Note: the PDK is modified. The flow below ran on IHP SG13G2 with a modified .lib file, in which the cells' delays, pin capacitances and power were randomly rescaled. The results are therefore not those of the original IHP SG13G2. The other PDK files (.lef, .gds, wire RC) are unchanged.

===== src/rtl/prbs_pkg.sv =====
// prbs_pkg: shared PRBS definitions for the per-lane generator and monitor.
//   - polynomial select encodings and tap pairs (b[n] = b[n-A] ^ b[n-B])
//   - prbs_next(): next DATA_WIDTH-bit word that follows a given word
//   - popcount(): number of set bits, used for bit-error counting
// Words are LSB-oldest: bit 0 of a word is the earliest bit in the stream.
package prbs_pkg;

  // Widest word any instance may use; functions work on this width and
  // callers zero-extend / truncate to their own DATA_WIDTH.
  localparam int unsigned MAX_W = 128;
  // Enough bits to hold popcount of a MAX_W word (0..128).
  localparam int unsigned POP_W = 8;

  typedef enum logic [1:0] {
    POLY_PRBS7  = 2'd0,
    POLY_PRBS15 = 2'd1,
    POLY_PRBS23 = 2'd2,
    POLY_PRBS31 = 2'd3
  } poly_e;

  localparam int unsigned TAP_A_PRBS7  = 6;
  localparam int unsigned TAP_B_PRBS7  = 7;
  localparam int unsigned TAP_A_PRBS15 = 14;
  localparam int unsigned TAP_B_PRBS15 = 15;
  localparam int unsigned TAP_A_PRBS23 = 18;
  localparam int unsigned TAP_B_PRBS23 = 23;
  localparam int unsigned TAP_A_PRBS31 = 28;
  localparam int unsigned TAP_B_PRBS31 = 31;

  typedef enum logic {
    ST_SEARCH = 1'b0,
    ST_LOCKED = 1'b1
  } mon_state_e;

  // Extend the stream 'width' bits past 'word'. Output bit i is stream bit
  // width+i; its taps either fall inside the new word (already computed,
  // lower index) or reach back into the previous word. Because width >= 31
  // and every tap <= 31, the previous word always covers the reach-back.
  function automatic logic [MAX_W-1:0] prbs_extend(
    input logic [MAX_W-1:0] word,
    input int unsigned      tap_a,
    input int unsigned      tap_b,
    input int unsigned      width
  );
    logic [MAX_W-1:0] nxt;
    logic [6:0]       ia;
    logic [6:0]       ib;
    logic             ba;
    logic             bb;
    nxt = '0;
    for (int unsigned i = 0; i < MAX_W; i++) begin
      if (i < width) begin
        ia = (i >= tap_a) ? 7'(i - tap_a) : 7'(width + i - tap_a);
        ib = (i >= tap_b) ? 7'(i - tap_b) : 7'(width + i - tap_b);
        ba = (i >= tap_a) ? nxt[ia] : word[ia];
        bb = (i >= tap_b) ? nxt[ib] : word[ib];
        nxt[i] = ba ^ bb;
      end
    end
    return nxt;
  endfunction

  // Next word of the selected sequence; 'width' is the caller's DATA_WIDTH.
  function automatic logic [MAX_W-1:0] prbs_next(
    input logic [MAX_W-1:0] word,
    input logic [1:0]       sel,
    input int unsigned      width
  );
    logic [MAX_W-1:0] res;
    case (sel)
      POLY_PRBS7:  res = prbs_extend(word, TAP_A_PRBS7,  TAP_B_PRBS7,  width);
      POLY_PRBS15: res = prbs_extend(word, TAP_A_PRBS15, TAP_B_PRBS15, width);
      POLY_PRBS23: res = prbs_extend(word, TAP_A_PRBS23, TAP_B_PRBS23, width);
      default:     res = prbs_extend(word, TAP_A_PRBS31, TAP_B_PRBS31, width);
    endcase
    return res;
  endfunction

  function automatic logic [POP_W-1:0] popcount(input logic [MAX_W-1:0] v);
    logic [POP_W-1:0] cnt;
    cnt = '0;
    for (int unsigned i = 0; i < MAX_W; i++) begin
      cnt = cnt + POP_W'(v[i]);
    end
    return cnt;
  endfunction

endpackage


===== src/rtl/prbs_mon.sv =====
// prbs_mon: per-lane self-synchronising PRBS checker with BER counters.
// Ports:
//   rx_user_clk_i  clock (only clock)
//   rx_user_rst_i  synchronous active-high reset
//   poly_sel_i     0=PRBS7 1=PRBS15 2=PRBS23 3=PRBS31
//   clear_i        zero both counters (wins over a same-cycle increment)
//   rx_data_i      received word, bit 0 oldest
//   rx_valid_i     word qualifier; when low everything holds
//   locked_o       checker locked
//   err_o          one-cycle pulse for a mismatching word while locked
//   err_cnt_o      saturating bit-error count (locked words only)
//   word_cnt_o     saturating count of words checked while locked
// DATA_WIDTH must lie in 31..128 so one word always spans the longest tap.
module prbs_mon
  import prbs_pkg::*;
#(
  parameter int unsigned DATA_WIDTH    = 32,
  parameter int unsigned ERR_CNT_WIDTH = 32,
  parameter int unsigned LOCK_GOOD_CNT = 16,
  parameter int unsigned LOCK_BAD_CNT  = 4
) (
  input  logic                     rx_user_clk_i,
  input  logic                     rx_user_rst_i,
  input  logic [1:0]               poly_sel_i,
  input  logic                     clear_i,
  input  logic [DATA_WIDTH-1:0]    rx_data_i,
  input  logic                     rx_valid_i,
  output logic                     locked_o,
  output logic                     err_o,
  output logic [ERR_CNT_WIDTH-1:0] err_cnt_o,
  output logic [ERR_CNT_WIDTH-1:0] word_cnt_o
);

  localparam int unsigned GOOD_W = $clog2(LOCK_GOOD_CNT + 1);
  localparam int unsigned BAD_W  = $clog2(LOCK_BAD_CNT + 1);
  localparam int unsigned SUM_W  = ERR_CNT_WIDTH + POP_W;
  localparam logic [SUM_W-1:0] CNT_MAX_EXT = SUM_W'({ERR_CNT_WIDTH{1'b1}});

  mon_state_e               state_q, state_d;
  logic                     seeded_q, seeded_d;
  logic [DATA_WIDTH-1:0]    exp_q, exp_d;       // expected next word
  logic [GOOD_W-1:0]        good_q, good_d;
  logic [BAD_W-1:0]         bad_q, bad_d;
  logic                     err_q, err_d;
  logic [ERR_CNT_WIDTH-1:0] err_cnt_q, err_cnt_d;
  logic [ERR_CNT_WIDTH-1:0] word_cnt_q, word_cnt_d;
  logic [1:0]               poly_q;

  logic [DATA_WIDTH-1:0]    pred_rx;
  logic [DATA_WIDTH-1:0]    pred_ref;
  logic [DATA_WIDTH-1:0]    diff;
  logic                     mismatch;
  logic [POP_W-1:0]         nerr;
  logic [SUM_W-1:0]         err_sum;
  logic [ERR_CNT_WIDTH-1:0] err_inc;

  assign pred_rx  = DATA_WIDTH'(prbs_next(MAX_W'(rx_data_i), poly_q, DATA_WIDTH));
  assign pred_ref = DATA_WIDTH'(prbs_next(MAX_W'(exp_q), poly_q, DATA_WIDTH));
  assign diff     = rx_data_i ^ exp_q;
  assign mismatch = |diff;
  assign nerr     = popcount(MAX_W'(diff));
  assign err_sum  = SUM_W'(err_cnt_q) + SUM_W'(nerr);
  assign err_inc  = (err_sum > CNT_MAX_EXT) ? '1 : err_sum[ERR_CNT_WIDTH-1:0];

  always_comb begin
    state_d    = state_q;
    seeded_d   = seeded_q;
    exp_d      = exp_q;
    good_d     = good_q;
    bad_d      = bad_q;
    err_d      = 1'b0;
    err_cnt_d  = err_cnt_q;
    word_cnt_d = word_cnt_q;

    if (poly_sel_i != poly_q) begin
      // Polynomial change: restart acquisition, keep the counters.
      state_d  = ST_SEARCH;
      seeded_d = 1'b0;
      good_d   = '0;
      bad_d    = '0;
    end else if (rx_valid_i) begin
      case (state_q)
        ST_SEARCH: begin
          // Self-sync: always predict from what was actually received.
          exp_d = pred_rx;
          if (!seeded_q) begin
            seeded_d = 1'b1;
          end else if (!mismatch) begin
            if (good_q == GOOD_W'(LOCK_GOOD_CNT - 1)) begin
              state_d = ST_LOCKED;
              good_d  = '0;
              bad_d   = '0;
            end else begin
              good_d = good_q + 1'b1;
            end
          end else begin
            good_d = '0;
          end
        end
        ST_LOCKED: begin
          // Free-running reference: received errors never feed back. This
          // also holds on the word that drops lock, so a clean stream after
          // a burst matches immediately and relocks after LOCK_GOOD_CNT words.
          exp_d     = pred_ref;
          err_d     = mismatch;
          err_cnt_d = err_inc;
          if (word_cnt_q != '1) begin
            word_cnt_d = word_cnt_q + 1'b1;
          end
          if (mismatch) begin
            if (bad_q == BAD_W'(LOCK_BAD_CNT - 1)) begin
              state_d = ST_SEARCH;
              good_d  = '0;
              bad_d   = '0;
            end else begin
              bad_d = bad_q + 1'b1;
            end
          end else begin
            bad_d = '0;
          end
        end
      endcase
    end

    if (clear_i) begin
      err_cnt_d  = '0;
      word_cnt_d = '0;
    end
  end

  always_ff @(posedge rx_user_clk_i) begin
    if (rx_user_rst_i) begin
      state_q    <= ST_SEARCH;
      seeded_q   <= 1'b0;
      exp_q      <= '0;
      good_q     <= '0;
      bad_q      <= '0;
      err_q      <= 1'b0;
      err_cnt_q  <= '0;
      word_cnt_q <= '0;
    end else begin
      state_q    <= state_d;
      seeded_q   <= seeded_d;
      exp_q      <= exp_d;
      good_q     <= good_d;
      bad_q      <= bad_d;
      err_q      <= err_d;
      err_cnt_q  <= err_cnt_d;
      word_cnt_q <= word_cnt_d;
    end
    // Tracked through reset too, so leaving reset is not seen as a change.
    poly_q <= poly_sel_i;
  end

  assign locked_o   = (state_q == ST_LOCKED);
  assign err_o      = err_q;
  assign err_cnt_o  = err_cnt_q;
  assign word_cnt_o = word_cnt_q;

endmodule


===== config.mk =====
export PLATFORM = ihp-sg13g2
export DESIGN_NAME = prbs_mon
export DESIGN_NICKNAME = d
export VERILOG_FILES = /design/src/rtl/prbs_pkg.sv /design/src/rtl/prbs_mon.sv
export SDC_FILE = /design/constraint.sdc
export NUM_CORES = 1
export LEC_CHECK = 0
export BUFFER_PORTS_ARGS = -buffer_cell sg13g2_buf_2
export CORE_ASPECT_RATIO = 1.4
export CORE_MARGIN = 20
export CORE_UTILIZATION = 63
export CTS_CLUSTER_SIZE = 5
export DETAILED_ROUTE_END_ITERATION = 8
export HOLD_SLACK_MARGIN = 0.15
export LIB_FILES = /design/modified/sg13g2_stdcell_typ_1p20V_25C.lib
export PLACE_DENSITY = 0.87
export SLEW_MARGIN = 15
export SYNTH_ARGS = -nofsm -noshare
export SYNTH_HDL_FRONTEND = slang
export SYNTH_SLANG_ARGS = --single-unit

===== constraint.sdc =====
create_clock -name rx_user_clk_i -period 4.6 [get_ports rx_user_clk_i]
set_clock_uncertainty 0.05 [all_clocks]
set_input_delay 0.46 -clock rx_user_clk_i [delete_from_list [all_inputs] [get_ports rx_user_clk_i]]
set_output_delay 0.46 -clock rx_user_clk_i [all_outputs]
set_load 0.005 [all_outputs]

===== ihp-sg13g2_excerpts/config.mk =====
# Excerpt of ihp-sg13g2/config.mk
# A value set with ?= is a default, which the design's own settings replace.
export DONT_USE_CELLS += \
sg13g2_lgcp_1 \
sg13g2_sighold \
sg13g2_slgcp_1 \
sg13g2_dfrbp_2
export MIN_ROUTING_LAYER    ?= Metal2
export MAX_ROUTING_LAYER    ?= Metal5

===== ihp-sg13g2_excerpts/tech.lef =====
# Excerpt of ihp-sg13g2/lef/sg13g2_tech.lef
LAYER Metal1
  TYPE ROUTING ;
  DIRECTION HORIZONTAL ;
  PITCH 0.42 ;
  WIDTH 0.16 ;
END Metal1
LAYER Metal2
  TYPE ROUTING ;
  DIRECTION VERTICAL ;
  PITCH 0.48 ;
  WIDTH 0.20 ;
END Metal2
LAYER Metal3
  TYPE ROUTING ;
  DIRECTION HORIZONTAL ;
  PITCH 0.42 ;
  WIDTH 0.20 ;
END Metal3
LAYER Metal4
  TYPE ROUTING ;
  DIRECTION VERTICAL ;
  PITCH 0.48 ;
  WIDTH 0.20 ;
END Metal4
LAYER Metal5
  TYPE ROUTING ;
  DIRECTION HORIZONTAL ;
  PITCH 0.42 ;
  WIDTH 0.20 ;
END Metal5
# Excerpt of ihp-sg13g2/lef/sg13g2_stdcell.lef
SITE CoreSite
  CLASS CORE ;
  SIZE 0.48 BY 3.78 ;
END CoreSite

===== ihp-sg13g2_excerpts/setRC.tcl =====
# Excerpt of ihp-sg13g2/setRC.tcl
# kohm/um and pF/um, for estimates until the routed wires are extracted.
set_layer_rc -layer Metal2 -resistance 2.53519E-03 -capacitance 1.69121E-04
set_layer_rc -layer Metal3 -resistance 1.54329E-03 -capacitance 1.82832E-04
set_layer_rc -layer Metal4 -resistance 6.31424E-04 -capacitance 1.66454E-04
set_layer_rc -layer Metal5 -resistance 6.84051E-04 -capacitance 8.57431E-05
set_wire_rc -signal -resistance 2.07259E-03 -capacitance 1.73072E-04
set_wire_rc -clock -resistance 2.48603E-03 -capacitance 1.44812E-04

===== ihp-sg13g2_excerpts/modified/cells.lib =====
/* modified .lib: these are not the original PDK's values */
/* Excerpt of the modified library that the flow read. Cells: for some kinds of gate, the type with
   the most instances after synthesis of run 1. It also covers part of the worst setup path after
   layout of run 1. Some of that path's arcs have their delay table, with only the index points near
   the path's slews and loads. Of an arc's conditions, only those that set its delay on the path are
   kept. The other tables are samples, cut to their first index points. Other cells, attributes and
   tables are omitted. */
/* /design/modified/sg13g2_stdcell_typ_1p20V_25C.lib (modified) */
library (sg13g2_stdcell_typ_1p20V_25C) {
  delay_model : table_lookup;
  capacitive_load_unit (1,pf);
  leakage_power_unit : "1pW";
  time_unit : "1ns";
  voltage_unit : "1V";
  input_threshold_pct_fall : 50;
  input_threshold_pct_rise : 50;
  nom_voltage : 1.2;
  output_threshold_pct_fall : 50;
  output_threshold_pct_rise : 50;
  slew_lower_threshold_pct_fall : 20;
  slew_lower_threshold_pct_rise : 20;
  slew_upper_threshold_pct_fall : 80;
  slew_upper_threshold_pct_rise : 80;
  power_lut_template (POWER_7x7ds1) {
    variable_1 : input_transition_time;
    variable_2 : total_output_net_capacitance;
  }
  lu_table_template (TIMING_DELAY_7x7ds1) {
    variable_1 : input_net_transition;
    variable_2 : total_output_net_capacitance;
  }
  power_lut_template (passive_POWER_7x1ds1) {
    variable_1 : input_transition_time;
  }
  cell (sg13g2_a21oi_1) {
    area : 9.072;
    cell_leakage_power : 106.464;
    pin (Y) {
      direction : "output";
      function : "!((A1*A2)+B1)";
    }
    pin (A1) {
      direction : "input";
      capacitance : 0.00217002;
      rise_capacitance : 0.00214986;
      fall_capacitance : 0.00219018;
    }
    pin (A2) {
      direction : "input";
      capacitance : 0.00219563;
      rise_capacitance : 0.00222899;
      fall_capacitance : 0.00216228;
    }
    pin (B1) {
      direction : "input";
      capacitance : 0.00207237;
      rise_capacitance : 0.00212314;
      fall_capacitance : 0.00202161;
    }
  }
  cell (sg13g2_a221oi_1) {
    area : 14.5152;
    pin (Y) {
      direction : "output";
      function : "!((A1*A2)+(B1*B2)+C1)";
      timing () {
        related_pin : "B1";
        timing_sense : negative_unate;
        timing_type : combinational;
        when : "(A1 * !A2 * B2 * !C1)";
        cell_rise (TIMING_DELAY_7x7ds1) {
          index_1 ("0.0186, 0.0966");
          index_2 ("0.001, 0.0234");
          values ( \
            "0.105934, 0.328818", \
            "0.135537, 0.361805" \
          );
        }
      }
    }
    pin (A1) {
      direction : "input";
      capacitance : 0.00213592;
      rise_capacitance : 0.0021177;
      fall_capacitance : 0.00215413;
    }
    pin (A2) {
      direction : "input";
      capacitance : 0.00216178;
      rise_capacitance : 0.00219655;
      fall_capacitance : 0.00212702;
    }
    pin (B1) {
      direction : "input";
      capacitance : 0.00210566;
      rise_capacitance : 0.00209967;
      fall_capacitance : 0.00211165;
    }
    pin (B2) {
      direction : "input";
      capacitance : 0.00217482;
      rise_capacitance : 0.00222138;
      fall_capacitance : 0.00212828;
    }
    pin (C1) {
      direction : "input";
      capacitance : 0.00205625;
      rise_capacitance : 0.00211203;
      fall_capacitance : 0.00200047;
    }
  }
  cell (sg13g2_and2_1) {
    area : 9.072;
    cell_leakage_power : 118.345;
    pin (X) {
      direction : "output";
      function : "(A*B)";
    }
    pin (A) {
      direction : "input";
      capacitance : 0.00185607;
      rise_capacitance : 0.00185739;
      fall_capacitance : 0.00185474;
    }
    pin (B) {
      direction : "input";
      capacitance : 0.00185137;
      rise_capacitance : 0.00189033;
      fall_capacitance : 0.0018124;
    }
  }
  cell (sg13g2_and2_2) {
    area : 10.8864;
    pin (X) {
      direction : "output";
      function : "(A*B)";
      timing () {
        related_pin : "A";
        timing_sense : positive_unate;
        timing_type : combinational;
        cell_rise (TIMING_DELAY_7x7ds1) {
          index_1 ("0.0186, 0.0966");
          index_2 ("0.001, 0.0468");
          values ( \
            "0.137075, 0.267045", \
            "0.197798, 0.329174" \
          );
        }
      }
    }
    pin (A) {
      direction : "input";
      capacitance : 0.00185321;
      rise_capacitance : 0.00185613;
      fall_capacitance : 0.00185028;
    }
    pin (B) {
      direction : "input";
      capacitance : 0.00186385;
      rise_capacitance : 0.00190633;
      fall_capacitance : 0.00182137;
    }
  }
  cell (sg13g2_buf_1) {
    area : 7.2576;
    cell_leakage_power : 57.3648;
    pin (X) {
      direction : "output";
      function : "A";
    }
    pin (A) {
      direction : "input";
      capacitance : 0.00203705;
      rise_capacitance : 0.00206346;
      fall_capacitance : 0.00201065;
    }
  }
  cell (sg13g2_buf_2) {
    area : 9.072;
    pin (X) {
      direction : "output";
      function : "A";
      timing () {
        related_pin : "A";
        timing_sense : positive_unate;
        timing_type : combinational;
        cell_rise (TIMING_DELAY_7x7ds1) {
          index_1 ("0.0186, 0.0966, 0.174, 0.3294");
          index_2 ("0.001, 0.0468, 0.078");
          values ( \
            "0.0605538, 0.136298, 0.183564", \
            "0.100989, 0.177901, 0.225115", \
            "0.127152, 0.205663, 0.25295", \
            "0.165015, 0.248094, 0.294611" \
          );
        }
      }
    }
    pin (A) {
      direction : "input";
      capacitance : 0.00235733;
      rise_capacitance : 0.0023967;
      fall_capacitance : 0.00231797;
    }
  }
  cell (sg13g2_dfrbpq_1) {
    area : 48.9888;
    cell_leakage_power : 459.464;
    pin (Q) {
      direction : "output";
      function : "IQ";
      timing () {
        related_pin : "CLK";
        timing_sense : non_unate;
        timing_type : rising_edge;
        cell_rise (TIMING_DELAY_7x7ds1) {
          index_1 ("0.0186, 0.0966");
          index_2 ("0.0234, 0.039, 0.0648");
          values ( \
            "0.358921, 0.429093, 0.545522", \
            "0.420717, 0.491077, 0.606927" \
          );
        }
      }
    }
    pin (CLK) {
      direction : "input";
      capacitance : 0.0025758;
      rise_capacitance : 0.0027615;
      fall_capacitance : 0.00235916;
      internal_power () {
        rise_power (passive_POWER_7x1ds1) {
          index_1 ("0.0186, 0.0966");
          values ( \
            "0.0135876, 0.0131124" \
          );
        }
      }
    }
    pin (D) {
      direction : "input";
      capacitance : 0.00132025;
      rise_capacitance : 0.00131086;
      fall_capacitance : 0.00132964;
    }
    pin (RESET_B) {
      direction : "input";
      capacitance : 0.00473059;
      rise_capacitance : 0.00473983;
      fall_capacitance : 0.00472289;
    }
    ff (IQ,IQN) {
      clear : "RESET_B'";
      clocked_on : "CLK";
      next_state : "D";
    }
  }
  cell (sg13g2_inv_1) {
    area : 5.4432;
    cell_leakage_power : 42.8422;
    pin (Y) {
      direction : "output";
      function : "!(A)";
      timing () {
        related_pin : "A";
        timing_sense : negative_unate;
        timing_type : combinational;
        cell_rise (TIMING_DELAY_7x7ds1) {
          index_1 ("0.0186, 0.0966");
          index_2 ("0.001, 0.0234");
          values ( \
            "0.0320809, 0.132439", \
            "0.0621401, 0.198711" \
          );
        }
      }
    }
    pin (A) {
      direction : "input";
      capacitance : 0.00249468;
      rise_capacitance : 0.0025397;
      fall_capacitance : 0.00244967;
    }
  }
  cell (sg13g2_mux2_2) {
    area : 19.9584;
    pin (X) {
      direction : "output";
      function : "(!S*A0)+(S*A1)";
      timing () {
        related_pin : "S";
        timing_sense : negative_unate;
        timing_type : combinational;
        when : "(A0 * !A1)";
        cell_fall (TIMING_DELAY_7x7ds1) {
          index_1 ("0.0966, 0.174, 0.3294");
          index_2 ("0.001, 0.0468");
          values ( \
            "0.247446, 0.348369", \
            "0.274719, 0.375393", \
            "0.31394, 0.414559" \
          );
        }
      }
    }
    pin (A0) {
      direction : "input";
      capacitance : 0.0027998;
      rise_capacitance : 0.00283967;
      fall_capacitance : 0.00275993;
    }
    pin (A1) {
      direction : "input";
      capacitance : 0.00290402;
      rise_capacitance : 0.00294403;
      fall_capacitance : 0.00286402;
    }
    pin (S) {
      direction : "input";
      capacitance : 0.0050926;
      rise_capacitance : 0.00513949;
      fall_capacitance : 0.00504571;
    }
  }
  cell (sg13g2_mux4_1) {
    area : 38.1024;
    cell_leakage_power : 339.432;
    pin (X) {
      direction : "output";
      function : "(A0*(!S0*!S1))+(A1*(S0*!S1))+(A2*(!S0*S1))+(A3*(S0*S1))";
    }
    pin (A0) {
      direction : "input";
      capacitance : 0.00281022;
      rise_capacitance : 0.00285414;
      fall_capacitance : 0.00276631;
    }
    pin (A1) {
      direction : "input";
      capacitance : 0.00278734;
      rise_capacitance : 0.00282856;
      fall_capacitance : 0.00274613;
    }
    pin (A2) {
      direction : "input";
      capacitance : 0.00280886;
      rise_capacitance : 0.00285103;
      fall_capacitance : 0.00276669;
    }
    pin (A3) {
      direction : "input";
      capacitance : 0.00287124;
      rise_capacitance : 0.00291222;
      fall_capacitance : 0.00283024;
    }
    pin (S0) {
      direction : "input";
      capacitance : 0.00833127;
      rise_capacitance : 0.00992897;
      fall_capacitance : 0.00673357;
    }
    pin (S1) {
      direction : "input";
      capacitance : 0.00506823;
      rise_capacitance : 0.00512403;
      fall_capacitance : 0.00501243;
    }
  }
  cell (sg13g2_nand2_1) {
    area : 7.2576;
    cell_leakage_power : 79.6207;
    pin (Y) {
      direction : "output";
      function : "!(A*B)";
      timing () {
        related_pin : "A";
        timing_sense : negative_unate;
        timing_type : combinational;
        cell_fall (TIMING_DELAY_7x7ds1) {
          index_1 ("0.0186, 0.0966, 0.174");
          index_2 ("0.001, 0.0234, 0.039");
          values ( \
            "0.0461284, 0.189937, 0.287461", \
            "0.0809847, 0.253366, 0.352171", \
            "0.100632, 0.307833, 0.413391" \
          );
        }
      }
    }
    pin (A) {
      direction : "input";
      capacitance : 0.00227988;
      rise_capacitance : 0.00231284;
      fall_capacitance : 0.00224693;
    }
    pin (B) {
      direction : "input";
      capacitance : 0.00235271;
      rise_capacitance : 0.00244586;
      fall_capacitance : 0.00225956;
    }
  }
  cell (sg13g2_nor2_1) {
    area : 7.2576;
    cell_leakage_power : 45.6079;
    pin (Y) {
      direction : "output";
      function : "!(A+B)";
      internal_power () {
        related_pin : "B";
        rise_power (POWER_7x7ds1) {
          index_1 ("0.0186, 0.0966, 0.174");
          index_2 ("0.001, 0.0234");
          values ( \
            "0.00281261, 0.00333868", \
            "0.00270757, 0.00301975", \
            "0.0029016, 0.0029919" \
          );
        }
      }
    }
    pin (A) {
      direction : "input";
      capacitance : 0.00252376;
      rise_capacitance : 0.00250011;
      fall_capacitance : 0.00254742;
    }
    pin (B) {
      direction : "input";
      capacitance : 0.00242282;
      rise_capacitance : 0.002484;
      fall_capacitance : 0.00236163;
    }
  }
  cell (sg13g2_nor3_1) {
    area : 9.072;
    pin (Y) {
      direction : "output";
      function : "!(A+B+C)";
      timing () {
        related_pin : "B";
        timing_sense : negative_unate;
        timing_type : combinational;
        cell_rise (TIMING_DELAY_7x7ds1) {
          index_1 ("0.0186, 0.0966");
          index_2 ("0.001, 0.0234");
          values ( \
            "0.10628, 0.402546", \
            "0.14376, 0.445352" \
          );
        }
      }
    }
    pin (A) {
      direction : "input";
      capacitance : 0.00249911;
      rise_capacitance : 0.00246521;
      fall_capacitance : 0.00253301;
    }
    pin (B) {
      direction : "input";
      capacitance : 0.00250848;
      rise_capacitance : 0.0025005;
      fall_capacitance : 0.00251646;
    }
    pin (C) {
      direction : "input";
      capacitance : 0.00240597;
      rise_capacitance : 0.00247023;
      fall_capacitance : 0.00234171;
    }
  }
  cell (sg13g2_o21ai_1) {
    area : 9.072;
    cell_leakage_power : 117.775;
    pin (Y) {
      direction : "output";
      function : "!((A1+A2)*B1)";
      timing () {
        related_pin : "A1";
        timing_sense : negative_unate;
        timing_type : combinational;
        cell_rise (TIMING_DELAY_7x7ds1) {
          index_1 ("0.0186, 0.0966, 0.174");
          index_2 ("0.001, 0.0234, 0.039");
          values ( \
            "0.0608258, 0.203501, 0.301195", \
            "0.086767, 0.232989, 0.330942", \
            "0.103634, 0.258226, 0.356537" \
          );
        }
      }
    }
    pin (A1) {
      direction : "input";
      capacitance : 0.00370871;
      rise_capacitance : 0.0038106;
      fall_capacitance : 0.00360681;
    }
    pin (A2) {
      direction : "input";
      capacitance : 0.00367466;
      rise_capacitance : 0.00388029;
      fall_capacitance : 0.00346903;
    }
    pin (B1) {
      direction : "input";
      capacitance : 0.00353059;
      rise_capacitance : 0.00362958;
      fall_capacitance : 0.0034316;
    }
  }
  cell (sg13g2_or2_1) {
    area : 9.072;
    cell_leakage_power : 99.9586;
    pin (X) {
      direction : "output";
      function : "(A+B)";
      timing () {
        related_pin : "B";
        timing_sense : positive_unate;
        timing_type : combinational;
        cell_rise (TIMING_DELAY_7x7ds1) {
          index_1 ("0.0966, 0.174, 0.3294");
          index_2 ("0.001, 0.0234");
          values ( \
            "0.119183, 0.210708", \
            "0.148754, 0.241442", \
            "0.189642, 0.287119" \
          );
        }
      }
    }
    pin (A) {
      direction : "input";
      capacitance : 0.00251812;
      rise_capacitance : 0.00250849;
      fall_capacitance : 0.00252775;
    }
    pin (B) {
      direction : "input";
      capacitance : 0.00234306;
      rise_capacitance : 0.00239594;
      fall_capacitance : 0.00229018;
    }
  }
  cell (sg13g2_tiehi) {
    area : 7.2576;
    cell_leakage_power : 29.033;
    pin (L_HI) {
      direction : "output";
      function : "1";
    }
  }
  cell (sg13g2_xnor2_1) {
    area : 14.5152;
    cell_leakage_power : 167.5;
    pin (Y) {
      direction : "output";
      function : "!(A^B)";
      timing () {
        related_pin : "A";
        timing_sense : positive_unate;
        timing_type : combinational;
        when : "B";
        cell_rise (TIMING_DELAY_7x7ds1) {
          index_1 ("0.0186, 0.0966, 0.174, 0.3294");
          index_2 ("0.001, 0.0234");
          values ( \
            "0.0955315, 0.184583", \
            "0.136122, 0.226464", \
            "0.163888, 0.255684", \
            "0.204018, 0.298715" \
          );
        }
      }
      timing () {
        related_pin : "A";
        timing_sense : non_unate;
        timing_type : combinational;
        cell_rise (TIMING_DELAY_7x7ds1) {
          index_1 ("0.0186, 0.0966, 0.174, 0.3294");
          index_2 ("0.001, 0.0234");
          values ( \
            "0.0712589, 0.244204", \
            "0.107339, 0.286344", \
            "0.129752, 0.322741", \
            "0.159663, 0.387121" \
          );
        }
      }
      internal_power () {
        related_pin : "B";
        rise_power (POWER_7x7ds1) {
          index_1 ("0.0186, 0.0966, 0.174");
          index_2 ("0.001, 0.0234, 0.039");
          values ( \
            "0.00755693, 0.00752552, 0.00735407", \
            "0.0072366, 0.00738636, 0.00734997", \
            "0.0072419, 0.00739961, 0.00734737" \
          );
        }
      }
    }
    pin (A) {
      direction : "input";
      capacitance : 0.00584666;
      rise_capacitance : 0.00588118;
      fall_capacitance : 0.00581214;
    }
    pin (B) {
      direction : "input";
      capacitance : 0.00529184;
      rise_capacitance : 0.00531399;
      fall_capacitance : 0.00526969;
    }
  }
}

# results with the modified .lib
Use of the excerpt's cells after synthesis of run 1.
Cells by type: xnor2_1 (count 201, total area 2917.6 µm²); nor2_1 (count 178, total area 1291.9 µm²); buf_1 (count 152, total area 1103.2 µm²); a21oi_1 (count 126, total area 1143.1 µm²); dfrbpq_1 (count 109, total area 5339.8 µm²); nand2_1 (count 95, total area 689.5 µm²); o21ai_1 (count 83, total area 753.0 µm²); inv_1 (count 42, total area 228.6 µm²); nor3_1 (count 41, total area 372.0 µm²); mux4_1 (count 31, total area 1181.2 µm²); and2_1 (count 31, total area 281.2 µm²); buf_2 (count 25, total area 226.8 µm²); a221oi_1 (count 23, total area 333.8 µm²); or2_1 (count 11, total area 99.8 µm²); mux2_2 (count 2, total area 39.9 µm²); tiehi (count 1, total area 7.3 µm²); types not in the excerpt (21) (count 342, total area 4602.3 µm²); all cells (count 1493, total area 20610.8 µm²).

Worst setup path after layout of run 1, arc by arc. With extracted wires. A load is pins plus wire; the timer also models wire resistance, so a delay can differ from the table's value at that load.

Kind: register to register. Clock arrival at the launching flip-flop: 0.3076 ns.

Arcs: dfrbpq_1 (arc CLK to Q, edge in and out rise to rise, wire delay to the input 0.0000 ns, input transition 0.0359 ns, fanout 3, load capacitance 0.0243 pF, arc delay 0.3766 ns, output arrival 0.6842 ns); xor2_1 (arc B to X, edge in and out rise to rise, wire delay to the input 0.0003 ns, input transition 0.1695 ns, fanout 4, load capacitance 0.0180 pF, arc delay 0.2957 ns, output arrival 0.9802 ns); xnor2_1 (arc B to Y, edge in and out rise to rise, wire delay to the input 0.0001 ns, input transition 0.2285 ns, fanout 1, load capacitance 0.0068 pF, arc delay 0.1970 ns, output arrival 1.1774 ns); xnor2_1 (arc A to Y, edge in and out rise to rise, wire delay to the input 0.0001 ns, input transition 0.1499 ns, fanout 1, load capacitance 0.0043 pF, arc delay 0.1687 ns, output arrival 1.3461 ns); buf_2 (arc A to X, edge in and out rise to rise, wire delay to the input 0.0000 ns, input transition 0.1228 ns, fanout 3, load capacitance 0.0241 pF, arc delay 0.1486 ns, output arrival 1.4947 ns); xnor2_1 (arc A to Y, edge in and out rise to rise, wire delay to the input 0.0005 ns, input transition 0.0661 ns, fanout 2, load capacitance 0.0155 pF, arc delay 0.2075 ns, output arrival 1.7027 ns); xnor2_1 (arc A to Y, edge in and out rise to rise, wire delay to the input 0.0001 ns, input transition 0.2023 ns, fanout 3, load capacitance 0.0142 pF, arc delay 0.2522 ns, output arrival 1.9550 ns); mux2_2 (arc S to X, edge in and out rise to fall, wire delay to the input 0.0002 ns, input transition 0.2307 ns, fanout 3, load capacitance 0.0089 pF, arc delay 0.3064 ns, output arrival 2.2616 ns); a221oi_1 (arc B1 to Y, edge in and out fall to rise, wire delay to the input 0.0001 ns, input transition 0.0611 ns, fanout 3, load capacitance 0.0125 pF, arc delay 0.2378 ns, output arrival 2.4995 ns); xnor2_1 (arc A to Y, edge in and out rise to rise, wire delay to the input 0.0001 ns, input transition 0.2454 ns, fanout 2, load capacitance 0.0055 pF, arc delay 0.2012 ns, output arrival 2.7008 ns); or2_1 (arc B to X, edge in and out rise to rise, wire delay to the input 0.0000 ns, input transition 0.1365 ns, fanout 2, load capacitance 0.0055 pF, arc delay 0.1530 ns, output arrival 2.8538 ns); and2_2 (arc A to X, edge in and out rise to rise, wire delay to the input 0.0000 ns, input transition 0.0498 ns, fanout 6, load capacitance 0.0221 pF, arc delay 0.2212 ns, output arrival 3.0751 ns); nand2_1 (arc A to Y, edge in and out rise to fall, wire delay to the input 0.0002 ns, input transition 0.1020 ns, fanout 2, load capacitance 0.0056 pF, arc delay 0.1184 ns, output arrival 3.1937 ns); a221oi_1 (arc A2 to Y, edge in and out fall to rise, wire delay to the input 0.0000 ns, input transition 0.0914 ns, fanout 2, load capacitance 0.0056 pF, arc delay 0.2093 ns, output arrival 3.4031 ns); and3_2 (arc A to X, edge in and out rise to rise, wire delay to the input 0.0000 ns, input transition 0.1577 ns, fanout 5, load capacitance 0.0231 pF, arc delay 0.3540 ns, output arrival 3.7571 ns); buf_1 (arc A to X, edge in and out rise to rise, wire delay to the input 0.0001 ns, input transition 0.1222 ns, fanout 2, load capacitance 0.0120 pF, arc delay 0.1323 ns, output arrival 3.8895 ns); nor3_2 (arc A to Y, edge in and out rise to fall, wire delay to the input 0.0002 ns, input transition 0.0642 ns, fanout 6, load capacitance 0.0283 pF, arc delay 0.1225 ns, output arrival 4.0122 ns); and2_1 (arc B to X, edge in and out fall to fall, wire delay to the input 0.0009 ns, input transition 0.1422 ns, fanout 1, load capacitance 0.0084 pF, arc delay 0.2179 ns, output arrival 4.2310 ns); nor3_1 (arc B to Y, edge in and out fall to rise, wire delay to the input 0.0001 ns, input transition 0.0643 ns, fanout 1, load capacitance 0.0049 pF, arc delay 0.1800 ns, output arrival 4.4111 ns).

Arrival: 4.4112 ns. Required time: 4.6064 ns. Path slack: 0.1952 ns.

# results with the modified .lib
==> impl_results.md, run 1 <==
* Status: finished, violations left
* Violated checks: fanout limit
* Final hold vios at 0
* First-pass GRT wire length at 72.8 mm
* Critical path type: reg2reg
* Share of layout cells above drive strength 1 at 8.77%
* Largest net degree at the start of global routing at 17
* Number of I/O port buffers at 103
* Max-Cap Viols at 0
* DRT iter0 DRCs at 1017
* Crit start category: flop
* Clock Tree Buf Depth at 2
* WHS Endpoint: poly_q[1]
* WP buf/inv at 2
* CTS tree: built
* Worst path cell trace: xor2_1 -> xnor2_1 -> xnor2_1 -> buf_2 -> xnor2_1 -> xnor2_1 -> mux2_2 -> a221oi_1 -> xnor2_1 -> or2_1 -> and2_2 -> nand2_1 -> a221oi_1 -> and3_2 -> buf_1 -> nor3_2 -> and2_1 -> nor3_1
* Placed cell area at 21600 sq um
* Place WS at -0.0428 ns
* Cell Area, Synth at 20600 sq um
* Sequential cell area at 5340 sq um
* Final setup margin at 0.195 ns
* Worst Hold Launch: poly_sel_i[1]
* Peak VDD IR at 6.18 mV
* Total power at 4.02 mW
* ANT nets after route at 0
* Clock sinks at 109
* Initial antenna violation count at 0
* Distinct cells, synth at 37
* Logic pwr share at 37.8%
* Synthesis-to-finish area growth at 9.32%
* Post-route design area at 22500 sq um
* Starting Density at 65.0%
* Max FO, Critical Path at 6
* Vias in the first global route at 10.4k
* RR Startpoint: exp_q[2]
* Warnings, synthesis at 1
* Via density at 6.55
* Floorplan core area at 31700 sq um
* Worst-path clk slew at 0.04 ns
* CTS Buf Count at 17
* R2r endpoint: err_cnt_o[13]
* GPL Wtd Cong at 0.579
* Metal3 Wirelength at 17.8 mm
* FF+latch count, synth at 109
* Die W at 193 microns
* DP HPWL at 38.2 mm
* DRT Metal2 WL at 23.0 mm
* Die footprint at 49000 sq um
* Post-route DRC at 0
* Total number of vias at 11.1k
* Commonest non-fill, non-tap cell in the layout: xnor2_1
* CTS root buffer: buf_8
* CTS H-tree depth at 4
* Sequential fraction of the synthesis area at 25.9%
* Crit path max-delay family: simple AND/OR/NAND/NOR gates
* Max-fanout violation count at 1
* Power Internal at 2.97 mW
* Routed wire length at 48.4 mm
* Cells on worst reg2reg path at 18
* Gate Count Post-Synth at 1493
* Chip height at 254 microns
* Slowest CP cell: dfrbpq_1
* WL/cell at 28.7 microns
* Clock network fraction of total power at 22.0%
* Max-slew headroom at 72.0%
* Final setup TNS at 0 ns
* Footprint of the multi-input gates at 13300 sq um
* CP arrival at 4.41 ns
* Gr usage total at 12.9%
* Min Tclk post-route at 4.40 ns
* Antenna diode count at 0
* Slew Limit Fails at 0
* Pwr Density at 178 nW/um^2
* Worst-Margin Slew at 0.701 ns
* Metal4 WL at 7.44 mm
* Skew-Pair Late Insertion Delay at 0.31 ns
* I/O pin count at 104
* Layout filler cell count at 1448
* Pre-antenna DRT Iters at 5
* Max Clk Rate at 227 MHz
* Sw Pwr at 1.05 mW
* Hold Crit Class: in2reg
* # Taps at 0
* Final setup violation count at 0
* Hold depth at 1
* Crit-path most repeated cell: xnor2_1
* Crit end category: flop
* Sw frac at 26.1%
* FF-to-FF setup slack at 0.20 ns
* Nets at 1724
* Largest stage delay on the critical path at 0.38 ns
* Commonest non-fill, non-tap cells in the layout: 201 x xnor2_1, 177 x nor2_1, 158 x buf_1
* Final worst path period share at 95.8%
* Hold_buf cts at 0
* Seq pwr share at 40.2%
* Mean post-synth cell area at 13.8 sq um
* Leakage power at 429 nW
* Top Layer Used: Metal5
* CP required at 4.61 ns
* Grt ovf at 0
* FP Rows at 55
[synth_stat cells]
cell      count  share of area, %
or4_1         3              0.21
or3_1         5              0.31
buf_8        12               1.4
xnor2_1     201                14
a22oi_1      21               1.1
nor2_1      178               6.3
nand2_2       2              0.11
tiehi         1             0.035
nand3b_1      7              0.43
mux2_1       26               2.3
a221oi_1     23               1.6
buf_1       152               5.4
and2_1       31               1.4
nor3_1       41               1.8
nor2b_1      12              0.53
nor4_1        7              0.37
xor2_1      127               8.9
o21ai_1      83               3.7
and3_1       14              0.86
a21o_1       15              0.92
mux4_1       31               5.7
a21oi_2       1             0.070
nor3_2        6              0.48
nand2b_1     13              0.57
and4_1        8              0.56
and3_2        1             0.062
nand2_1      95               3.3
or2_1        11              0.48
dfrbpq_1    109                26
inv_1        42               1.1
nand4_1       8              0.42
buf_4        12              0.85
buf_2        25               1.1
a21oi_1     126               5.5
nor2_2        2              0.11
mux2_2        2              0.19
nand3_1      40               1.8
[worst max-delay path by stage]
stage                       start             to  slack [ns]  cells past startpoint
floorplan           rx_data_i[12]  err_cnt_o[14]        0.49                     23
CTS                      exp_q[2]  err_cnt_o[14]        0.04                     16
global placement     rx_data_i[2]  err_cnt_o[14]        0.16                     17
finish                   exp_q[2]  err_cnt_o[13]        0.20                     18
global route             exp_q[2]  err_cnt_o[13]       -0.04                     18
detailed placement   rx_data_i[2]  err_cnt_o[14]       -0.04                     17
[power groups by stage]
stage          combinational (mW)  sequential [mW]  clock [mW]
2_1_floorplan                1.39             1.62           0
5_1_grt                      1.64             1.62       0.933
6_report                     1.52             1.62       0.885
3_5_place_dp                 1.40             1.63           0
3_3_place_gp                 1.36             1.63           0
4_1_cts                      1.41             1.62       0.897
[cell families after synthesis]
| group | count (synthesis) | share of synthesized area, % |
|---|---|---|
| other cells | 1 | 0.0352 |
| xor+xnor | 328 | 23.1 |
| mux | 59 | 8.21 |
| flops | 109 | 25.9 |
| compound gates | 269 | 12.9 |
| buf+inv | 243 | 9.78 |
| simple gates | 484 | 20.0 |
[registers in the layout (all words and copies together) (netlist names)]
signal,cells
bad_q,3
err_cnt_o,32
err_o,1
exp_q,32
good_q,5
locked_o,1
poly_q,2
seeded_q,1
word_cnt_o,32
[metal layers]
layer | vias to the layer above | GRT usage [%]
Metal2 | 4940 | 33.4
Metal1 | 5319 | -
Metal3 | 777 | 16.6
Metal4 | 20 | 3.89
Metal5 | - | 0
[per-stage QoR]
step	hold WS (ns)	util, %	cells
after floorplan	0.350	-	1601
after global placement	0.371	68.0	1646
after detailed placement	0.372	68.0	1646
after CTS	0.212	70.4	1666
after global routing	0.192	71.0	1687
final	0.230	71.0	1687
[what timing repair did]
action | 4_1_cts | 5_1_grt
hold endpoints to repair | 0 | 0
setup endpoints to repair | 0 | 27
gates resized for setup | 0 | 9
setup buffers | 0 | 21
[final cells by class]
class / instances / share of cell area [%]
repair buffers: 267 / 9.48
clock buffers: 17 / 3.33
inverters: 42 / 1.01
clock inverters: 3 / 0.0725
tie cells: 109 / 3.51
multi-input cells: 1140 / 58.9
flip-flops and latches: 109 / 23.7
Power figures use the tool's default switching activity.
==> inputs of run 2 (changes only) <==
--- a/config.mk
+++ b/config.mk
@@ -8,12 +8,12 @@
 export BUFFER_PORTS_ARGS = -buffer_cell sg13g2_buf_2
 export CORE_ASPECT_RATIO = 1.4
 export CORE_MARGIN = 20
-export CORE_UTILIZATION = 63
+export CORE_UTILIZATION = 55
 export CTS_CLUSTER_SIZE = 5
 export DETAILED_ROUTE_END_ITERATION = 8
 export HOLD_SLACK_MARGIN = 0.15
 export LIB_FILES = /design/modified/sg13g2_stdcell_typ_1p20V_25C.lib
-export PLACE_DENSITY = 0.87
+export PLACE_DENSITY = 0.8
 export SLEW_MARGIN = 15
 export SYNTH_ARGS = -nofsm -noshare
 export SYNTH_HDL_FRONTEND = slang
==> constraint.sdc (replaced) <==
create_clock -name rx_user_clk_i -period 3.6 [get_ports rx_user_clk_i]
set_clock_uncertainty 0.05 [all_clocks]
set_input_delay 0.36 -clock rx_user_clk_i [delete_from_list [all_inputs] [get_ports rx_user_clk_i]]
set_output_delay 0.36 -clock rx_user_clk_i [all_outputs]
set_load 0.005 [all_outputs]
# results with the modified .lib
==> impl_results.md, run 2 (synthesized netlist as in run 1, its figures left out) <==
* Max FO, Critical Path at 4 (-2)
* Largest net degree at the start of global routing at 17 (unchanged)
* FP Rows at 59 (+7.3%)
* Metal4 usage at 2.55% (-1.3 points)
* Dpl cells at 1777 (+8.0%)
* WL/cell at 27.7 microns (-3.3%)
* GPL Wtd Cong at 0.556 (-4.0%)
* Layout filler cell count at 1780 (+23%)
* Critical path type: reg2reg
* Via density at 6.44 (-1.7%)
* Die footprint at 54800 sq um (+12%)
* Worst hold margin at 0.236 ns (+0.00560 ns)
* Floorplan core area at 36400 sq um (+15%)
* Status: finished, violations left
* DRT Metal2 WL at 24.9 mm (+8.2%)
* Crit start category: flop
* Pwr Density at 237 nW/um^2 (+33%)
* Sequential cell area at 5350 sq um (+0.17%)
* Core Util, Final at 67.0% (-4.0 points)
* Chip height at 269 microns (+5.9%)
* Nets at 1930 (+12%)
* RSZ-0062 raised after global routing: true
* First-pass GRT wire length at 76.2 mm (+4.8%)
* Post-route DRC at 0 (unchanged)
* Vias in the first global route at 10.9k (+4.7%)
* Grt ovf at 0 (unchanged)
* Total power at 5.79 mW (+44%)
* # Taps at 0 (unchanged)
* Peak VDD IR at 3.29 mV (-47%)
* R2r endpoint: err_cnt_o[6]
* Initial antenna violation count at 0 (unchanged)
* Final hold vios at 0 (unchanged)
* Starting Density at 56.6% (-8.3 points)
* Max Clk Rate at 233 MHz (+2.6%)
* Hold Crit Class: in2reg
* Die W at 204 microns (+5.6%)
* Number of I/O port buffers at 103 (unchanged)
* Leakage power at 522 nW (+22%)
* CTS Buf Count at 17 (unchanged)
* Commonest non-fill, non-tap cells in the layout: 331 x buf_1, 201 x xnor2_1, 176 x nor2_1
* ANT nets after route at 0 (unchanged)
* CP Capture Point: err_cnt_o[6]
* Share of layout cells above drive strength 1 at 11.5% (+2.7 points)
* Pre-antenna DRT Iters at 5 (unchanged)
* CTS root buffer: buf_8
* Clock sinks at 109 (unchanged)
* Antenna diode count at 0 (unchanged)
* Violated checks: fanout limit, setup timing
* GRT Metal2 Usage at 31.5% (-1.9 points)
* Metal4 WL at 7.74 mm (+4.1%)
* Crit end category: flop
* DP HPWL at 39.9 mm (+4.5%)
* Final Instance Count excl. Fillers at 1893 (+12%)
* Min Tclk post-route at 4.29 ns (-0.113 ns)
* Max-Cap Viols at 0 (unchanged)
* Synthesis-to-finish area growth at 18.3%
* Max-fanout violation count at 1 (unchanged)
* Worst-path clk slew at 0.03 ns (about the same)
* Max-slew headroom at 77.5% (+5.5 points)
* DRT iter0 DRCs at 1176 (+16%)
* GRT Max-Usage Layer: Metal2
* CP required at 3.65 ns (-0.96 ns)
* Slew Limit Fails at 0 (unchanged)
* Critical path launch point: exp_q[2]
* Worst-Margin Slew at 0.563 ns (-0.138 ns)
* CTS H-tree depth at 4 (unchanged)
* Footprint of the multi-input gates at 13400 sq um (+1.3%)
* FF-to-FF setup slack at -0.69 ns (-0.89 ns)
* Gr usage total at 11.9% (-1.0 points)
* Routed wire length at 52.5 mm (+8.5%)
* Final setup TNS at -18.76 ns (-18.76 ns)
* Final setup margin at -0.691 ns (-0.887 ns)
* Commonest non-fill, non-tap cell in the layout: buf_1
* Final worst path period share at 119% (+23 points)
* RR Startpoint: exp_q[2]
* Skew-Pair Late Insertion Delay at 0.31 ns (about the same)
* I/O pin count at 104 (unchanged)
* Metal3 Wirelength at 19.7 mm (+11%)
* Clock Tree Buf Depth at 2 (unchanged)
* Metal3 usage at 15.8% (-0.79 points)
* Total number of vias at 12.2k (+10%)
* CP arrival at 4.34 ns (-0.07 ns)
* CTS tree: built
* Final setup violation count at 33 (+33)
* Cells on worst reg2reg path at 21 (+3)
[run 2: stage by stage]
step	setup slack (ns)	area, sq um
4_1_cts	-0.351	23900
6_report	-0.691	24400
3_5_place_dp	-0.653	22700
5_1_grt	-0.902	24400
3_3_place_gp	-0.410	22700
2_1_floorplan	-0.353	21500
[run 2: critical path, stage by stage (launching register included)]
cell and delay, ns:
dfrbpq_1 0.33, xor2_1 0.24, xnor2_1 0.19, xnor2_1 0.19, buf_2 0.14, xnor2_1 0.11, buf_2 0.12, xnor2_1 0.18
mux2_1 0.20, nand3_1 0.16, and2_2 0.28, buf_1 0.10, mux2_2 0.19, and3_1 0.26, a21oi_2 0.05, a221oi_1 0.21
and3_2 0.36, buf_1 0.13, buf_2 0.12, nand3b_1 0.15, nor2b_1 0.22, nor3_1 0.08
[run 2: repair_timing]
item | 4_1_cts | 5_1_grt
endpoints found under the hold margin | 2 | 0
hold buffers | 2 | 0
endpoints found under the setup margin | 32 | 33
resized for setup | 29 | 26
setup buffers | 44 | 57
pin swaps | 44 | 33
[run 2: worst min path at each step]
stage	start	to	slack, ns	cells past startpoint
floorplan	bad_q[1]	bad_q[1]	0.35	2
global placement	bad_q[1]	bad_q[1]	0.37	2
detailed placement	bad_q[1]	bad_q[1]	0.38	2
CTS	rx_user_rst_i	err_o	0.19	2
global route	rx_user_rst_i	err_o	0.22	2
finish	rx_user_rst_i	err_o	0.24	2
[run 2: layer usage]
layer,vias up,share of wire [%]
Metal4,19,15
Metal3,876,38
Metal2,5553,47
Metal1,5742,-
Metal5,-,0.25
[run 2: where the power goes]
part           switching (mW)  internal [mW]
clock                   0.346          0.801
sequential             0.0131           2.05
combinational            1.26           1.32
total                    1.62           4.17
[run 2: layout make-up]
type                       count  share of cell area [%]
clock buffer                  17                    3.07
clock inverter                 3                  0.0669
inverter                      42                   0.937
multi-input combinational   1140                    55.1
sequential                   109                    21.9
tie                          109                    3.24
timing repair buffer         473                    15.6
==> inputs of run 3 (changes only) <==
--- a/config.mk
+++ b/config.mk
@@ -6,14 +6,15 @@
 export NUM_CORES = 1
 export LEC_CHECK = 0
 export BUFFER_PORTS_ARGS = -buffer_cell sg13g2_buf_2
+export CAP_MARGIN = 20
 export CORE_ASPECT_RATIO = 1.4
 export CORE_MARGIN = 20
-export CORE_UTILIZATION = 55
+export CORE_UTILIZATION = 40
 export CTS_CLUSTER_SIZE = 5
 export DETAILED_ROUTE_END_ITERATION = 8
 export HOLD_SLACK_MARGIN = 0.15
 export LIB_FILES = /design/modified/sg13g2_stdcell_typ_1p20V_25C.lib
-export PLACE_DENSITY = 0.8
+export PLACE_DENSITY = 0.62
 export SLEW_MARGIN = 15
 export SYNTH_ARGS = -nofsm -noshare
 export SYNTH_HDL_FRONTEND = slang
# results with the modified .lib
==> impl_results.md, run 3 (synthesized netlist as in run 1, its figures left out) <==
* Placed cell area at 22900 sq um (+1.1%)
* Logic pwr share at 42.7% (-1.9 points)
* I/O pin count at 104 (unchanged)
* DRT iter0 DRCs at 871 (-26%)
* # Taps at 0 (unchanged)
* Violated checks: fanout limit, setup timing
* Chip height at 309 microns (+15%)
* Worst-Margin Slew at 0.648 ns (+0.0852 ns)
* Gr usage total at 9.25% (-2.7 points)
* Starting Density at 40.7% (-16 points)
* Die footprint at 71500 sq um (+31%)
* Max-Cap Viols at 0 (unchanged)
* ANT nets after route at 0 (unchanged)
* Leakage power at 953 nW (+82%)
* Slew Limit Fails at 0 (unchanged)
* Final setup violation count at 32 (-3.0%)
* Max Clk Rate at 245 MHz (+5.3%)
* Seq pwr share at 36.8% (+1.2 points)
* Skew-Pair Late Insertion Delay at 0.31 ns (about the same)
* Metal4 WL at 4.40 mm (-43%)
* FP Rows at 70 (+19%)
* Dpl cells at 1805 (+1.6%)
* DP HPWL at 42.2 mm (+5.7%)
* Worst-path clk slew at 0.03 ns (about the same)
* Sw frac at 26.6% (-1.5 points)
* WL/cell at 27.5 microns (-0.91%)
* Final hold vios at 0 (unchanged)
* Largest net degree at the start of global routing at 17 (unchanged)
* Clock sinks at 109 (unchanged)
* CTS tree: built
* Critical path type: reg2reg
* Clock Tree Buf Depth at 2 (unchanged)
* DRT Metal2 WL at 27.0 mm (+8.5%)
* Initial antenna violation count at 0 (unchanged)
* Final worst path period share at 113% (-6.1 points)
* Power Internal at 4.11 mW (-1.4%)
* Floorplan core area at 50700 sq um (+39%)
* Max-slew headroom at 74.1% (-3.4 points)
* CP required at 3.63 ns (-0.02 ns)
* Die W at 232 microns (+14%)
* Commonest non-fill, non-tap cells in the layout: 295 x buf_1, 201 x xnor2_1, 173 x nor2_1
* Worst Hold Launch: rx_user_rst_i
* Clock network fraction of total power at 20.5% (+0.7 points)
* Status: finished, violations left
* Antenna diode count at 0 (unchanged)
* Share of layout cells above drive strength 1 at 11.7% (+0.22 points)
* Final setup margin at -0.474 ns (+0.218 ns)
* Metal3 Wirelength at 19.6 mm (-0.66%)
* Sw Pwr at 1.49 mW (-8.4%)
* Crit end category: flop
* CP arrival at 4.10 ns (-0.24 ns)
* Vias in the first global route at 10.7k (-1.7%)
* Hold Crit Class: in2reg
* Layout filler cell count at 3134 (+76%)
* Max FO, Critical Path at 8 (+4)
* CTS Buf Count at 17 (unchanged)
* RR Startpoint: exp_q[26]
* Pre-antenna DRT Iters at 5 (unchanged)
* Commonest non-fill, non-tap cell in the layout: buf_1
* Post-route design area at 24200 sq um (-0.85%)
* CTS H-tree depth at 4 (unchanged)
* CTS root buffer: buf_8
* Synthesis-to-finish area growth at 17.3%
* Critical path launch point: exp_q[26]
* First-pass GRT wire length at 76.2 mm (about the same)
* GPL Wtd Cong at 0.523 (-6.0%)
* Post-route DRC at 0 (unchanged)
* Final Instance Count excl. Fillers at 1858 (-1.8%)
* Min Tclk post-route at 4.07 ns (-0.218 ns)
* Grt ovf at 0 (unchanged)
* Nets at 1895 (-1.8%)
* Peak VDD IR at 25.7 mV (+680%)
* Crit start category: flop
* Total number of vias at 11.3k (-7.3%)
* Number of I/O port buffers at 103 (unchanged)
* RSZ-0062 raised after global routing: true
* Via density at 6.09 (-5.5%)
* Routed wire length at 51.1 mm (-2.7%)
* Pwr Density at 231 nW/um^2 (-2.5%)
* Max-fanout violation count at 1 (unchanged)
## run 3: final timing paths
check	to	slack (ns)	depth (start not counted)
min	err_o	0.23	2
max reg2reg	err_cnt_o[9]	-0.47	20
min reg2reg	bad_q[1]	0.39	2
max	err_cnt_o[9]	-0.47	20
## run 3: what timing repair did
action | 4_1_cts | 5_1_grt
hold buffers | 2 | 0
pin swaps | 29 | 46
gates cloned | 0 | 0
endpoints found under the hold margin | 2 | 0
setup endpoints to repair | 32 | 37
resized for setup | 19 | 25
setup buffers | 9 | 28
## run 3: power by group through the flow
stage | Combinational, mW | Sequential [mW] | Clock [mW]
final | 2.39 | 2.06 | 1.15
after detailed placement | 2.13 | 2.08 | 0
after global placement | 2.10 | 2.08 | 0
after CTS | 2.20 | 2.06 | 1.17
after floorplan | 1.79 | 2.07 | 0
after global routing | 2.59 | 2.06 | 1.22
## run 3: layout make-up
| class | count | area (sq um) | share of cell area (%) |
|---|---|---|---|
| multi-input cells | 1140 | 13500 | 55.7 |
| flip-flops and latches | 109 | 5340 | 22.1 |
| repair buffers | 438 | 3590 | 14.8 |
| tie cells | 109 | 791 | 3.27 |
| clock buffers | 17 | 749 | 3.10 |
| inverters | 42 | 229 | 0.945 |
| clock inverters | 3 | 16.3 | 0.0675 |
## run 3: per-stage QoR
| step | power, mW | setup slack, ns | TNS, ns | hold slack [ns] | utilization, % |
|---|---|---|---|---|---|
| final | 5.59 | -0.474 | -12.70 | 0.233 | 47.7 |
| after detailed placement | 4.21 | -0.641 | -16.02 | 0.381 | 45.2 |
| after global routing | 5.87 | -0.790 | -22.86 | 0.234 | 47.7 |
| after floorplan | 3.86 | -0.353 | -9.05 | 0.350 | - |
| after global placement | 4.18 | -0.526 | -13.37 | 0.386 | 45.2 |
| after CTS | 5.43 | -0.418 | -10.91 | 0.225 | 47.1 |
## run 3: metal layers
layer   GRT usage [%]  vias to the layer above  part of all wire (%)
Metal3           12.5                      472                    38
Metal4          0.917                        6                   8.6
Metal5              0                        -                 0.082
Metal1              -                     5655                     -
Metal2           25.2                     5173                    53
## run 3: worst max-delay path, stage by stage, from the launching register on
cell and delay (ns):
dfrbpq_1 0.37, xor2_1 0.31, xnor2_1 0.21, xor2_1 0.22, xnor2_1 0.18, xnor2_1 0.20, xnor2_1 0.18, buf_1 0.11
a221oi_1 0.19, buf_2 0.15, xnor2_1 0.14, or2_1 0.17, and2_2 0.20, nand2_2 0.08, a221oi_1 0.19, and3_2 0.33
nor2_2 0.11, buf_8 0.11, buf_8 0.09, and4_1 0.16, nor3_2 0.11
